==> src/rtl/jtag_pkg.sv <==
// Shared JTAG definitions: TAP state encoding, command opcodes, sequencer states
// and the TAP next-state function used by the shadow and the sequencer.
package jtag_pkg;

    localparam int unsigned MAX_LEN   = 32;
    localparam int unsigned LEN_W     = 6;
    localparam int unsigned IDX_W     = 5;
    localparam int unsigned RESET_LEN = 5;

    typedef enum logic [3:0] {
        TAP_EX2DR = 4'h0,
        TAP_EX1DR = 4'h1,
        TAP_SHDR  = 4'h2,
        TAP_PAUDR = 4'h3,
        TAP_SELIR = 4'h4,
        TAP_UPDDR = 4'h5,
        TAP_CAPDR = 4'h6,
        TAP_SELDR = 4'h7,
        TAP_EX2IR = 4'h8,
        TAP_EX1IR = 4'h9,
        TAP_SHIR  = 4'hA,
        TAP_PAUIR = 4'hB,
        TAP_RTI   = 4'hC,
        TAP_UPDIR = 4'hD,
        TAP_CAPIR = 4'hE,
        TAP_TLR   = 4'hF
    } tap_state_e;

    typedef enum logic [1:0] {
        OP_RESET = 2'd0,
        OP_IR    = 2'd1,
        OP_DR    = 2'd2,
        OP_IDLE  = 2'd3
    } cmd_op_e;

    typedef enum logic [2:0] {
        SEQ_IDLE  = 3'd0,
        SEQ_PRE   = 3'd1,
        SEQ_NAV   = 3'd2,
        SEQ_SHIFT = 3'd3,
        SEQ_POST  = 3'd4,
        SEQ_WAIT  = 3'd5
    } seq_state_e;

    // IEEE 1149.1 TAP transition function
    function automatic tap_state_e tap_next(input tap_state_e s, input logic tms);
        tap_state_e n;
        case (s)
            TAP_TLR:   n = tms ? TAP_TLR   : TAP_RTI;
            TAP_RTI:   n = tms ? TAP_SELDR : TAP_RTI;
            TAP_SELDR: n = tms ? TAP_SELIR : TAP_CAPDR;
            TAP_CAPDR: n = tms ? TAP_EX1DR : TAP_SHDR;
            TAP_SHDR:  n = tms ? TAP_EX1DR : TAP_SHDR;
            TAP_EX1DR: n = tms ? TAP_UPDDR : TAP_PAUDR;
            TAP_PAUDR: n = tms ? TAP_EX2DR : TAP_PAUDR;
            TAP_EX2DR: n = tms ? TAP_UPDDR : TAP_SHDR;
            TAP_UPDDR: n = tms ? TAP_SELDR : TAP_RTI;
            TAP_SELIR: n = tms ? TAP_TLR   : TAP_CAPIR;
            TAP_CAPIR: n = tms ? TAP_EX1IR : TAP_SHIR;
            TAP_SHIR:  n = tms ? TAP_EX1IR : TAP_SHIR;
            TAP_EX1IR: n = tms ? TAP_UPDIR : TAP_PAUIR;
            TAP_PAUIR: n = tms ? TAP_EX2IR : TAP_PAUIR;
            TAP_EX2IR: n = tms ? TAP_UPDIR : TAP_SHIR;
            TAP_UPDIR: n = tms ? TAP_SELDR : TAP_RTI;
            default:   n = TAP_TLR;
        endcase
        return n;
    endfunction

    function automatic logic is_shift(input tap_state_e s);
        return (s == TAP_SHIR) || (s == TAP_SHDR);
    endfunction

    function automatic logic is_exit1(input tap_state_e s);
        return (s == TAP_EX1IR) || (s == TAP_EX1DR);
    endfunction

    // Zero means one bit; anything beyond the scan width saturates
    function automatic logic [LEN_W-1:0] clamp_len(input logic [LEN_W-1:0] len);
        logic [LEN_W-1:0] r;
        if (len == '0) begin
            r = LEN_W'(1);
        end else if (len > LEN_W'(MAX_LEN)) begin
            r = LEN_W'(MAX_LEN);
        end else begin
            r = len;
        end
        return r;
    endfunction

endpackage

==> src/rtl/jtag_host_seq_if.sv <==
// Command/response handshake between the test/config master and the JTAG sequencer.
interface jtag_host_seq_if;

    logic                            cmd_valid;
    logic                            cmd_ready;
    logic [1:0]                      cmd_op;
    logic [jtag_pkg::LEN_W-1:0]      cmd_len;
    logic [jtag_pkg::MAX_LEN-1:0]    cmd_data;
    logic                            rsp_valid;
    logic [jtag_pkg::MAX_LEN-1:0]    rsp_data;

    modport master (
        output cmd_valid, cmd_op, cmd_len, cmd_data,
        input  cmd_ready, rsp_valid, rsp_data
    );

    modport slave (
        input  cmd_valid, cmd_op, cmd_len, cmd_data,
        output cmd_ready, rsp_valid, rsp_data
    );

endinterface

==> src/rtl/tap_shadow.sv <==
// Shadow copy of the target TAP controller state, advanced by the tms we drive.
module tap_shadow
    import jtag_pkg::*;
(
    input  logic       tck_i,
    input  logic       por_i,
    input  logic       tms_i,
    output tap_state_e state_o
);

    tap_state_e state_q;
    tap_state_e state_d;

    always_comb begin
        state_d = tap_next(state_q, tms_i);
    end

    always_ff @(posedge tck_i) begin
        if (por_i) begin
            state_q <= TAP_TLR;
        end else begin
            state_q <= state_d;
        end
    end

    assign state_o = state_q;

endmodule

==> src/rtl/jtag_host_seq.sv <==
// Host-side JTAG sequencer: walks the target TAP through reset, IR/DR scans and
// idle cycles, one command at a time, collecting tdo during the shift window.
module jtag_host_seq
    import jtag_pkg::*;
(
    input  logic                tck,
    input  logic                por,
    jtag_host_seq_if.slave      cmd,
    output logic                tms,
    output logic                tdi,
    input  logic                tdo,
    output logic [3:0]          tap_state,
    output logic                busy
);

    seq_state_e         st_q;
    cmd_op_e            op_q;
    logic [LEN_W-1:0]   nlen_q;
    logic [LEN_W-1:0]   cnt_q;
    logic [MAX_LEN-1:0] sr_q;
    logic [MAX_LEN-1:0] cap_q;
    logic [MAX_LEN-1:0] rsp_data_q;
    logic               rsp_valid_q;
    logic               tms_q;
    logic               tdi_q;
    logic               busy_q;
    logic               rdy_q;

    tap_state_e         shadow;
    tap_state_e         shadow_nx;
    cmd_op_e            cmd_op_in;

    tap_shadow u_shadow (
        .tck_i   (tck),
        .por_i   (por),
        .tms_i   (tms_q),
        .state_o (shadow)
    );

    // State the target enters on the coming edge; tms/tdi are chosen for it
    always_comb begin
        shadow_nx = tap_next(shadow, tms_q);
        cmd_op_in = cmd_op_e'(cmd.cmd_op);
    end

    always_ff @(posedge tck) begin
        if (por) begin
            st_q        <= SEQ_IDLE;
            op_q        <= OP_RESET;
            nlen_q      <= LEN_W'(1);
            cnt_q       <= '0;
            sr_q        <= '0;
            cap_q       <= '0;
            rsp_data_q  <= '0;
            rsp_valid_q <= 1'b0;
            tms_q       <= 1'b1;
            tdi_q       <= 1'b0;
            busy_q      <= 1'b0;
            rdy_q       <= 1'b1;
        end else begin
            rsp_valid_q <= 1'b0;
            tdi_q       <= 1'b0;
            case (st_q)
                SEQ_IDLE: begin
                    // Park: hold TLR with tms=1, hold RTI with tms=0
                    tms_q <= (shadow_nx == TAP_TLR);
                    if (cmd.cmd_valid && rdy_q) begin
                        op_q   <= cmd_op_in;
                        nlen_q <= clamp_len(cmd.cmd_len);
                        sr_q   <= cmd.cmd_data;
                        cap_q  <= '0;
                        cnt_q  <= LEN_W'(1);
                        busy_q <= 1'b1;
                        rdy_q  <= 1'b0;
                        if (cmd_op_in == OP_RESET) begin
                            st_q  <= SEQ_NAV;
                            tms_q <= 1'b1;
                        end else if (shadow_nx == TAP_TLR) begin
                            st_q  <= SEQ_PRE;
                            tms_q <= 1'b0;
                        end else if (cmd_op_in == OP_IDLE) begin
                            st_q  <= SEQ_WAIT;
                            tms_q <= 1'b0;
                        end else begin
                            st_q  <= SEQ_NAV;
                            tms_q <= 1'b1;
                        end
                    end
                end

                SEQ_PRE: begin
                    cnt_q <= LEN_W'(1);
                    if (op_q == OP_IDLE) begin
                        st_q  <= SEQ_WAIT;
                        tms_q <= 1'b0;
                    end else begin
                        st_q  <= SEQ_NAV;
                        tms_q <= 1'b1;
                    end
                end

                SEQ_WAIT: begin
                    if (cnt_q == nlen_q) begin
                        st_q        <= SEQ_IDLE;
                        busy_q      <= 1'b0;
                        rdy_q       <= 1'b1;
                        rsp_valid_q <= 1'b1;
                        rsp_data_q  <= '0;
                        tms_q       <= 1'b0;
                    end else begin
                        cnt_q <= cnt_q + LEN_W'(1);
                        tms_q <= 1'b0;
                    end
                end

                SEQ_NAV: begin
                    if (op_q == OP_RESET) begin
                        if (cnt_q == LEN_W'(RESET_LEN)) begin
                            st_q  <= SEQ_POST;
                            tms_q <= 1'b0;
                        end else begin
                            cnt_q <= cnt_q + LEN_W'(1);
                            tms_q <= 1'b1;
                        end
                    end else if (is_shift(shadow_nx)) begin
                        st_q  <= SEQ_SHIFT;
                        cnt_q <= '0;
                        tms_q <= (nlen_q == LEN_W'(1));
                        tdi_q <= sr_q[0];
                        sr_q  <= sr_q >> 1;
                    end else begin
                        // SelDR -> SelIR only for IR scans; Capture -> Shift always
                        tms_q <= (shadow_nx == TAP_SELDR) && (op_q == OP_IR);
                    end
                end

                SEQ_SHIFT: begin
                    cap_q[cnt_q[IDX_W-1:0]] <= tdo;
                    if (cnt_q == nlen_q - LEN_W'(1)) begin
                        st_q  <= SEQ_POST;
                        tms_q <= 1'b1;
                    end else begin
                        cnt_q <= cnt_q + LEN_W'(1);
                        tdi_q <= sr_q[0];
                        sr_q  <= sr_q >> 1;
                        tms_q <= (cnt_q + LEN_W'(2) == nlen_q);
                    end
                end

                SEQ_POST: begin
                    if (shadow_nx == TAP_RTI) begin
                        st_q        <= SEQ_IDLE;
                        busy_q      <= 1'b0;
                        rdy_q       <= 1'b1;
                        rsp_valid_q <= 1'b1;
                        rsp_data_q  <= (op_q == OP_RESET) ? '0 : cap_q;
                        tms_q       <= 1'b0;
                    end else begin
                        tms_q <= is_exit1(shadow_nx);
                    end
                end

                default: begin
                    st_q <= SEQ_IDLE;
                end
            endcase
        end
    end

    assign tms           = tms_q;
    assign tdi           = tdi_q;
    assign busy          = busy_q;
    assign tap_state     = shadow;
    assign cmd.cmd_ready = rdy_q;
    assign cmd.rsp_valid = rsp_valid_q;
    assign cmd.rsp_data  = rsp_data_q;

endmodule
==> src/flat_wrapper.sv <==
// flat-port wrapper written by rule: the top's interface ports become plain ports
module jtag_host_seq_flat import jtag_pkg::*;
  (tck, por, tms, tdi, tdo, tap_state, busy, cmd_cmd_valid, cmd_cmd_op, cmd_cmd_len, cmd_cmd_data, cmd_cmd_ready, cmd_rsp_valid, cmd_rsp_data);
  jtag_host_seq_if cmd_i ();
  input  logic tck;
  input  logic por;
  output logic tms;
  output logic tdi;
  input  logic tdo;
  output logic [3:0] tap_state;
  output logic busy;
  input wire logic [$bits(cmd_i.cmd_valid)-1:0] cmd_cmd_valid;
  input wire logic [$bits(cmd_i.cmd_op)-1:0] cmd_cmd_op;
  input wire logic [$bits(cmd_i.cmd_len)-1:0] cmd_cmd_len;
  input wire logic [$bits(cmd_i.cmd_data)-1:0] cmd_cmd_data;
  output wire logic [$bits(cmd_i.cmd_ready)-1:0] cmd_cmd_ready;
  output wire logic [$bits(cmd_i.rsp_valid)-1:0] cmd_rsp_valid;
  output wire logic [$bits(cmd_i.rsp_data)-1:0] cmd_rsp_data;
  assign cmd_i.cmd_valid = cmd_cmd_valid;
  assign cmd_i.cmd_op = cmd_cmd_op;
  assign cmd_i.cmd_len = cmd_cmd_len;
  assign cmd_i.cmd_data = cmd_cmd_data;
  assign cmd_cmd_ready = cmd_i.cmd_ready;
  assign cmd_rsp_valid = cmd_i.rsp_valid;
  assign cmd_rsp_data = cmd_i.rsp_data;
  jtag_host_seq u_core (.tck(tck), .por(por), .cmd(cmd_i), .tms(tms), .tdi(tdi), .tdo(tdo), .tap_state(tap_state), .busy(busy));
endmodule
==> config.mk <==
export PLATFORM = ihp-sg13g2
export DESIGN_NAME = jtag_host_seq_flat
export DESIGN_NICKNAME = d
export VERILOG_FILES = /design/src/rtl/jtag_pkg.sv /design/src/rtl/jtag_host_seq_if.sv /design/src/rtl/tap_shadow.sv /design/src/rtl/jtag_host_seq.sv /design/src/flat_wrapper.sv
export SDC_FILE = /design/constraint.sdc
export NUM_CORES = 1
export LEC_CHECK = 0
export BUFFER_PORTS_ARGS = -buffer_cell sg13g2_buf_2
export CORE_MARGIN = 20
export CORE_UTILIZATION = 44
export CTS_CLUSTER_SIZE = 6
export DETAILED_ROUTE_END_ITERATION = 10
export HOLD_SLACK_MARGIN = 0.1
export MAX_ROUTING_LAYER = Metal4
export PLACE_DENSITY = 0.78
export SLEW_MARGIN = 10
export SYNTH_ARGS = -nofsm -noshare
export SYNTH_HDL_FRONTEND = slang
export SYNTH_SLANG_ARGS = --single-unit
==> constraint.sdc <==
create_clock -name tck -period 1.5 [get_ports tck]
set_input_delay 0.3 -clock tck [delete_from_list [all_inputs] [get_ports tck]]
set_output_delay 0.3 -clock tck [all_outputs]
set_load 0.01 [all_outputs]
==> results of run 1 <==
power by group:
part	internal (mW)	switching, mW
clock	3.17	1.27
combinational	1.66	1.82
sequential	5.00	0.233
how the worst min path moves through the flow:
stage | startpoint | to | depth (start not counted)
after floorplan | u_core.cap_q[15]$_SDFFE_PP0P_ | u_core.cmd.rsp_data[15]$_SDFFE_PP0P_ | 2
after global placement | u_core.cap_q[0]$_SDFFE_PP0P_ | u_core.cmd.rsp_data[0]$_SDFFE_PP0P_ | 2
after detailed placement | u_core.cap_q[0]$_SDFFE_PP0P_ | u_core.cmd.rsp_data[0]$_SDFFE_PP0P_ | 2
after CTS | cmd_cmd_len[5] | u_core.nlen_q[0]$_SDFFE_PP1P_ | 2
after global routing | cmd_cmd_data[31] | u_core.sr_q[31]$_SDFFE_PP0P_ | 3
final | cmd_cmd_data[31] | u_core.sr_q[31]$_SDFFE_PP0P_ | 3
layer usage:
metal   part of all wire  track usage  up-vias
Metal1                 -            -     3348
Metal2              0.57        0.205     2741
Metal3              0.40        0.112      149
Metal4             0.036      0.00159        0
Metal5                 0            -        -
kinds of logic after synthesis:
logic type | synth area share
AOI/OAI and AO/OA | 0.0954
xor gates and xnor gates | 0.0102
buffers and inverters | 0.0781
DFF | 0.468
muxes | 0.0540
other | 0.000568
and+or+nand+nor | 0.294
layout make-up:
| type | instances | area [um2] |
|---|---|---|
| clock buffers | 49 | 1500 |
| fillers | 1465 | 11500 |
| multi-input cells | 566 | 5860 |
| repair buffers | 225 | 2220 |
| tie cells | 122 | 885 |
| inverters | 43 | 234 |
| flip-flops and latches | 122 | 5980 |
| clock inverters | 6 | 32.7 |
synth_stat cells (5+ instances only):
| cell | number | area (um2) |
|---|---|---|
| buf_2 | 13 | 118 |
| nand2_1 | 102 | 740 |
| dfrbpq_1 | 122 | 5980 |
| nand2b_1 | 13 | 118 |
| inv_1 | 43 | 234 |
| nor4_1 | 13 | 142 |
| nand3b_1 | 14 | 178 |
| buf_1 | 48 | 348 |
| buf_8 | 5 | 118 |
| and2_1 | 14 | 127 |
| nand4_1 | 6 | 65.3 |
| xnor2_1 | 8 | 116 |
| a21oi_1 | 56 | 508 |
| nor2_1 | 42 | 305 |
| nor3_2 | 29 | 474 |
| nor2_2 | 50 | 544 |
| nand3_1 | 58 | 526 |
| nor3_1 | 17 | 154 |
| nor2b_1 | 11 | 99.8 |
| mux2_1 | 38 | 689 |
| o21ai_1 | 56 | 508 |
| a221oi_1 | 6 | 87.1 |
| or2_1 | 6 | 54.4 |
critical path: cells and delay by family (launching register included):
kind            cells  cell delay [ns]
simple gates        2             0.32
buf+inv             3             0.29
compound gates      2             0.27
flops               1             0.19
mux                 1             0.19
xor+xnor            1             0.13
flip-flops by register name, indices dropped and copies added, names as in the netlist:
register                 flops
u_core.sr_q                 32
u_core.st_q                  3
u_core.cmd.cmd_ready         1
u_core.nlen_q                6
u_core.op_q                  2
u_core.busy                  1
u_core.cmd.rsp_data         32
u_core.tdi                   1
u_core.u_shadow.state_o      4
u_core.cap_q                32
u_core.tms                   1
u_core.cnt_q                 6
u_core.cmd.rsp_valid         1
stage by stage:
step | utilization | setup WS (ns) | std cells | TNS [ns]
2_1_floorplan | - | 0.0327 | 925 | 0
3_3_place_gp | 0.522 | -0.00625 | 1053 | -0.00625
3_5_place_dp | 0.522 | -0.0599 | 1053 | -1.20
4_1_cts | 0.583 | 0.00300 | 1122 | 0
5_1_grt | 0.592 | -0.0886 | 1133 | -2.68
6_report | 0.592 | -0.00938 | 1133 | -0.00938
what timing repair did:
item	in CTS	in global routing
pin swaps	5	20
setup buffers	14	11
setup endpoints to repair	40	71
endpoints found under the hold margin	0	1
hold buffers	0	1
gates resized for setup	13	23
==> flow_summary.yaml, run 1 <==
run_status:
  status: "complete, but fails checks"
  violations: "max-fanout violations, negative setup slack"
finish:
  drive_gt1_frac: 0.237
  final_common_cell: "tiehi"
  antenna_cells: 0
  final_cell_mix: "tiehi, dfrbpq_1, buf_1, nand2_1, buf_2"
  finalInstanceArea_um2: 16700
  fin_nets: 1173
  syn2layout_area_growth_pct: 30.9
yosys:
  ys_ff_latch: 122
  synth.distinct_cells: 35
  yosysSeqAreaShare: 0.468
  syn_inst: 804
  synth_flop_cell: "dfrbpq_1"
  synth_area_um2: 12800
  syn_area_per_cell_um2: 15.9
  yosys_warnings: 1
timing:
  period_share: 1.01
  holdWs_ns: 0.129
  setup_viol: 1
  slew_violations: 0
  max_freq_mhz: 663
  period_minus_slack_ns: 1.51
  drv_fanout: 1
  rsz0062_at_grt: "true"
  setup_ws_ns: -0.00938
  slew_headroom: 0.868
  finalHoldViolCount: 0
  clock-skew-final_ns: 0.00803
  worstMarginPinSlew_ns: 0.331
worst_setup_path:
  crit_slowest_cell: "dfrbpq_2"
  r2r_slack_ns: -0.009
  r2r_cells: 9
  crit_type: "flop to flop"
  critPathRequiredTime_ns: 1.75
  cp-start-kind: "flop"
  max_stage_delay_ns: 0.19
  critPathMostFrequentCell: "buf_1"
  cp-startpoint: "u_core.nlen_q[2]$_SDFFE_PP0P_"
  worstPathArrival_ns: 1.76
  r2r_end: "u_core.cnt_q[5]$_SDFFE_PP0P_"
  crit_path_end: "u_core.cnt_q[5]$_SDFFE_PP0P_"
  worstSetupEndpointType: "flop"
  worstReg2RegStart: "u_core.nlen_q[2]$_SDFFE_PP0P_"
  critPathMaxFanout: 6
  crit_chain: "buf_8 -> xnor2_1 -> buf_1 -> a22oi_1 -> a221oi_1 -> buf_1 -> and2_2 -> nor4_2 -> mux2_1"
grt:
  grt_max_degree: 17
  overflow: 0
  antenna_found_initial: 0
  grt_usage: 0.107
  first_global_vias: 6174
  grt_pass1_wl_mm: 40.2
die:
  die_w_um: 210
  dieArea_um2: 44300
  initial_core_util: 0.452
  die_y_um: 210
  tap-cell-count: 0
  coreArea_um2: 28300
  num_io_pins: 85
  rows: 44
worst_hold_path:
  hold_class: "input pin to flop"
power_and_ir_drop:
  power_density_nw_per_um2: 786
  peakVddDrop_uv: 14800
  power_mw: 13.1
  cellLeakagePower_nw: 839
routing:
  wl_metal2_mm: 14.7
  wirelength_mm: 25.9
  drt-initial-drc-count: 421
  drc: 0
  wl_per_cell_um: 22.8
  routed-wl-metal4_um: 936
  drtAntennaViolNets: 0
  detailroute.wirelength.metal3_mm: 10.3
  firstDrtPassIters: 5
  routed-via-count: 6238
  vias_per_cell: 5.51
job:
  cap_violations: 0
cts:
  cts_root_buf: "buf_8"
  cts_max_level: 5
  cts.sinks: 122
  clk_path_buf_depth: 3
  cts_buffers: 49
  clkSlewWorstSetupHoldPaths_ns: 0.02
  tritoncts: "done"
  clock_latency_ns: 0.37
placement:
  io_buffers: 84
  place_hpwl_mm: 19.0
  gp_congestion: 0.648
  dpl_cell_area_um2: 14700
Note: power is estimated with default switching activity, not from simulation.
==> run 2: changes to the inputs <==
ABC_AREA = 1   (was unset)
==> flow_summary.yaml, run 2 <==
timing:
  slew_violations: 0
  rsz0062_at_grt: "true"
  worstMarginPinSlew_ns: 0.295
  max_freq_mhz: 684
  finalHoldViolCount: 0
  period_minus_slack_ns: 1.46
  clock-skew-final_ns: 0.0173
  period_share: 0.975
  setup_ws_ns: 0.0380
  slew_headroom: 0.882
  drv_fanout: 1
  setup_viol: 0
die:
  dieArea_um2: 43800
  rows: 44
  die_w_um: 209
  tap-cell-count: 0
  num_io_pins: 85
  initial_core_util: 0.449
  coreArea_um2: 28100
  die_y_um: 209
worst_hold_path:
  hp-start: "por"
  holdPathStages: 2
  hold_class: "input pin to flop"
  holdPathEnd: "u_core.sr_q[18]$_SDFFE_PP0P_"
finish:
  antenna_cells: 0
  drive_gt1_frac: 0.175
  final_util: 0.573
  final_common_cell: "nand2_1"
  fin_nets: 1230
  final_cell_mix: "nand2_1, tiehi, dfrbpq_1, o21ai_1, buf_2"
  syn2layout_area_growth_pct: 27.6
routing:
  vias_per_cell: 5.40
  drc: 0
  firstDrtPassIters: 5
  wirelength_mm: 25.2
  drtAntennaViolNets: 0
  drt-initial-drc-count: 318
  wl_per_cell_um: 21.2
  routed-via-count: 6429
worst_setup_path:
  critPathMostFrequentCell: "nand2_2"
  crit_slowest_cell: "dfrbpq_1"
  worst-path-buf-inv: 4
  worstReg2RegStart: "u_core.nlen_q[2]$_SDFFE_PP0P_"
  r2r_slack_ns: 0.04
  crit_chain: "xnor2_1 -> buf_2 -> nand2_2 -> nor2_2 -> nand2_2 -> nand2_2 -> nand2_2 -> inv_4 -> nand3_1 -> buf_8 -> buf_2 -> o21ai_1"
  cp-start-kind: "flop"
  critPathRequiredTime_ns: 1.74
  max_stage_delay_ns: 0.21
  critPathMaxFanout: 6
  worstSetupEndpointType: "flop"
  r2r_cells: 12
  r2r_end: "u_core.cmd.rsp_data[6]$_SDFFE_PP0P_"
  worstPathArrival_ns: 1.70
  crit_family: "simple AND/OR/NAND/NOR gates"
  crit_type: "flop to flop"
placement:
  io_buffers: 84
  dpl_worst_slack_ns: 0.0303
  gp_congestion: 0.645
  place_hpwl_mm: 19.0
grt:
  overflow: 0
  grt_pass1_wl_mm: 40.3
  antenna_found_initial: 0
  first_global_vias: 6480
  grt_max_degree: 17
  grt_usage: 0.107
yosys:
  synth.top_cell.area_share: 0.474
  synth_top_cell_by_area: "dfrbpq_1"
  synth_area_leaders: "dfrbpq_1, nand2_1, o21ai_1, nor2_1, nand3_1"
  ys_ff_latch: 122
  synth_area_um2: 12600
  syn_area_per_cell_um2: 14.4
  yosys-top-cells-count: "nand2_1, dfrbpq_1, o21ai_1, nor2_1, nand3_1"
  synth.distinct_cells: 29
  yosysMostFrequentCell: "nand2_1"
  syn_inst: 874
  yosys_warnings: 1
  synth_flop_cell: "dfrbpq_1"
  yosysSeqAreaShare: 0.474
power_and_ir_drop:
  cellLeakagePower_nw: 843
  peakVddDrop_uv: 98300
  power_density_nw_per_um2: 833
cts:
  clk_path_buf_depth: 3
  clock_latency_ns: 0.37
  cts_buffers: 49
  clkSlewWorstSetupHoldPaths_ns: 0.02
  cts_root_buf: "buf_8"
  cts_max_level: 5
  cts.sinks: 122
  tritoncts: "done"
job:
  cap_violations: 0
run_status:
  violations: "max-fanout violations"
  status: "complete, but fails checks"
run 2: worst max path at each step:
| stage | cells after the start | start | end | slack (ns) |
|---|---|---|---|---|
| CTS | 10 | u_core.cnt_q[1]$_SDFFE_PP0P_ | u_core.cnt_q[2]$_SDFFE_PP0P_ | 0.02 |
| global placement | 11 | u_core.nlen_q[1]$_SDFFE_PP0P_ | u_core.sr_q[31]$_SDFFE_PP0P_ | 0.09 |
| floorplan | 12 | u_core.cnt_q[2]$_SDFFE_PP0P_ | u_core.cmd.rsp_data[0]$_SDFFE_PP0P_ | 0.24 |
| finish | 12 | u_core.nlen_q[2]$_SDFFE_PP0P_ | u_core.cmd.rsp_data[6]$_SDFFE_PP0P_ | 0.04 |
| global route | 11 | u_core.cnt_q[4]$_SDFFE_PP0P_ | u_core.sr_q[30]$_SDFFE_PP0P_ | -0.05 |
| detailed placement | 11 | u_core.nlen_q[1]$_SDFFE_PP0P_ | u_core.sr_q[30]$_SDFFE_PP0P_ | 0.03 |
run 2: worst register-to-register path: cells and delay by family (launching register included):
kind	cells	stage delay, ns
flops	1	0.21
buf+inv	4	0.41
simple gates	6	0.44
xor+xnor	1	0.18
compound gates	1	0.11
run 2: area by class of cell:
class                      instances  area, um2
fill                            1573      12000
inverter                          47        279
clock buffer                      49       1500
timing repair buffer             199       1850
sequential                       122       5990
multi-input combinational        645       5560
tie                              122        885
clock inverter                     6       32.7
run 2: where the power goes:
group          total [mW]  switching [mW]  internal, mW
logic                3.70            2.15          1.55
registers            5.31           0.231          5.08
clock network        4.40            1.23          3.17
run 2: cell families (layout without fill, tap and decap cells):
family / after synthesis / count (layout) / share of synthesized area
AOI/OAI and AO/OA: 158 / 158 / 0.114
xor gates and xnor gates: 13 / 13 / 0.0150
buffers and inverters: 106 / 301 / 0.0887
DFF: 122 / 122 / 0.474
other: 1 / 122 / 0.000575
and+or+nand+nor: 474 / 474 / 0.308
run 2: timing repair:
| action | 4_1_cts | 5_1_grt |
|---|---|---|
| setup buffers | 0 | 16 |
| hold buffers | 1 | 1 |
| resized for setup | 0 | 34 |
| endpoints found under the setup margin | 0 | 74 |
| hold endpoints to repair | 1 | 1 |
run 2: through the flow:
step	hold slack [ns]	cell area [um2]	TNS (ns)	power [mW]	instances
final	0.121	16100	0	13.4	1190
after global routing	0.106	16100	-0.510	14.1	1190
after CTS	0.104	15800	0	13.2	1173
after detailed placement	0.284	14300	0	8.73	1117
after global placement	0.283	14300	0	8.64	1117
after floorplan	0.257	13500	0	8.11	995
run 2: per-layer routing:
| layer | vias to the layer above | track usage | routed length (um) |
|---|---|---|---|
| Metal1 | 3464 | - | - |
| Metal2 | 2824 | 0.204 | 14200 |
| Metal3 | 141 | 0.115 | 10200 |
| Metal4 | 0 | 0 | 774 |
| Metal5 | - | - | 0 |
==> run 3: changes to the inputs <==
CORE_ASPECT_RATIO = 0.9   (was unset)
==> flow_summary.yaml, run 3 (same netlist as run 2, synthesis figures left out) <==
worst_setup_path:
  r2r_slack_ns: 0.09
  worstSetupEndpointType: "flop"
  critPathMostFrequentCell: "nand2_1"
  critPathRequiredTime_ns: 1.75
  max_stage_delay_ns: 0.21
  worstReg2RegStart: "u_core.nlen_q[2]$_SDFFE_PP0P_"
  worstPathArrival_ns: 1.66
  critPathMaxFanout: 5
  crit_slowest_cell: "dfrbpq_2"
  r2r_end: "u_core.st_q[0]$_SDFFE_PP0P_"
  r2r_cells: 13
  crit_chain: "xnor2_1 -> buf_2 -> buf_1 -> nor2_1 -> nor2_1 -> nand2_1 -> nor2_2 -> nand2_1 -> nand2_1 -> nand3_1 -> nand2_1 -> nand2_1 -> nor2_1"
  cp-start-kind: "flop"
  crit_type: "flop to flop"
  crit_family: "simple AND/OR/NAND/NOR gates"
  worst-path-buf-inv: 2
run_status:
  violations: "max-fanout violations"
  status: "complete, but fails checks"
die:
  die_w_um: 219
  rows: 41
  tap-cell-count: 0
  die_y_um: 201
  num_io_pins: 85
  initial_core_util: 0.457
  coreArea_um2: 27600
  dieArea_um2: 43800
timing:
  worstMarginPinSlew_ns: 0.254
  clock-skew-final_ns: 0.0316
  finalHoldViolCount: 0
  rsz0062_at_grt: "true"
  setup_viol: 0
  period_minus_slack_ns: 1.41
  slew_headroom: 0.899
  period_share: 0.940
  slew_violations: 0
  fin_tns_setup_ns: 0
  holdWs_ns: 0.174
  setup_ws_ns: 0.0901
  drv_fanout: 1
  max_freq_mhz: 709
worst_hold_path:
  holdPathEnd: "u_core.cap_q[18]$_SDFFE_PP0P_"
  hp-start: "tdo"
  holdPathStages: 3
  hold_class: "input pin to flop"
routing:
  wirelength_mm: 25.7
  routed-wl-metal4_um: 681
  drtAntennaViolNets: 0
  wl_per_cell_um: 21.6
  routed-via-count: 6367
  detailroute.wirelength.metal3_mm: 10.8
  vias_per_cell: 5.35
  drt-initial-drc-count: 205
  drc: 0
  firstDrtPassIters: 4
  wl_metal2_mm: 14.2
power_and_ir_drop:
  peakVddDrop_uv: 20000
  cellLeakagePower_nw: 807
  power_density_nw_per_um2: 829
placement:
  io_buffers: 84
  gp_congestion: 0.612
  place_hpwl_mm: 19.0
  dpl_worst_slack_ns: 0.0218
  dp.cells: 1113
  dpl_cell_area_um2: 14200
cts:
  tritoncts: "done"
  cts_root_buf: "buf_8"
  cts_max_level: 5
  cts.sinks: 122
  cts_buffers: 49
  clk_path_buf_depth: 3
  clock_latency_ns: 0.39
  clkSlewWorstSetupHoldPaths_ns: 0.02
grt:
  grt_usage: 0.109
  first_global_vias: 6457
  grt_pass1_wl_mm: 39.9
  antenna_found_initial: 0
  grt_max_degree: 17
  overflow: 0
finish:
  final_cell_mix: "nand2_1, tiehi, dfrbpq_1, o21ai_1, buf_2"
  finalInstanceArea_um2: 16100
  antenna_cells: 0
  drive_gt1_frac: 0.177
  final_common_cell: "nand2_1"
  syn2layout_area_growth_pct: 27.7
  final_cells: 1189
  fin_nets: 1229
job:
  cap_violations: 0
## run 3: cell types whose count changed in the layout (fill, tap and decap cells not counted), sizes merged
cell,before,now
buf,246,239
dlygate4sd3,2,8
## run 3: per-layer routing
layer | part of all wire | GRT usage | vias to the layer above
Metal1 | - | - | 3475
Metal2 | 0.55 | 0.201 | 2767
Metal3 | 0.42 | 0.120 | 125
Metal4 | 0.027 | 0.00216 | 0
Metal5 | 0 | - | -
## run 3: tightest hold or removal path, delay by kind of cell
family                 cells  cell delay, ns
AO/OA/AOI/OAI              2            0.12
buffers and inverters      1            0.07
## run 3: what timing repair did
item | 4_1_cts | 5_1_grt
setup buffers | 2 | 11
gates cloned | 0 | 0
hold endpoints to repair | 3 | 7
hold buffers | 1 | 7
gates resized for setup | 1 | 33
pin swaps | 0 | 7
endpoints found under the setup margin | 6 | 77
## run 3: final cells by class
class / count / area, um2
fill: 1539 / 11500
sequential: 122 / 6000
multi-input combinational: 645 / 5580
timing repair buffer: 198 / 1830
clock buffer: 49 / 1500
tie: 122 / 885
inverter: 47 / 281
clock inverter: 6 / 32.7
## run 3: how the worst max path moves through the flow
stage | startpoint | to | cells after the start
finish | u_core.nlen_q[2]$_SDFFE_PP0P_ | u_core.st_q[0]$_SDFFE_PP0P_ | 13
global route | u_core.nlen_q[3]$_SDFFE_PP0P_ | u_core.sr_q[22]$_SDFFE_PP0P_ | 10
CTS | u_core.u_shadow.state_o[1]$_SDFF_PP1_ | u_core.sr_q[17]$_SDFFE_PP0P_ | 12
detailed placement | u_core.st_q[2]$_SDFFE_PP0P_ | u_core.cmd.rsp_data[17]$_SDFFE_PP0P_ | 12
global placement | u_core.st_q[2]$_SDFFE_PP0P_ | u_core.cmd.rsp_data[14]$_SDFFE_PP0P_ | 12
floorplan | u_core.cnt_q[2]$_SDFFE_PP0P_ | u_core.cmd.rsp_data[0]$_SDFFE_PP0P_ | 12
## run 3: metrics by stage
step / util / power, mW
6_report: 0.584 / 13.4
5_1_grt: 0.584 / 14.0
4_1_cts: 0.573 / 13.2
3_5_place_dp: 0.516 / 8.72
3_3_place_gp: 0.516 / 8.64
2_1_floorplan: - / 8.11
## run 3: power breakdown
group	internal, mW	switching (mW)
logic	1.51	2.11
registers	5.10	0.240
clock network	3.17	1.25
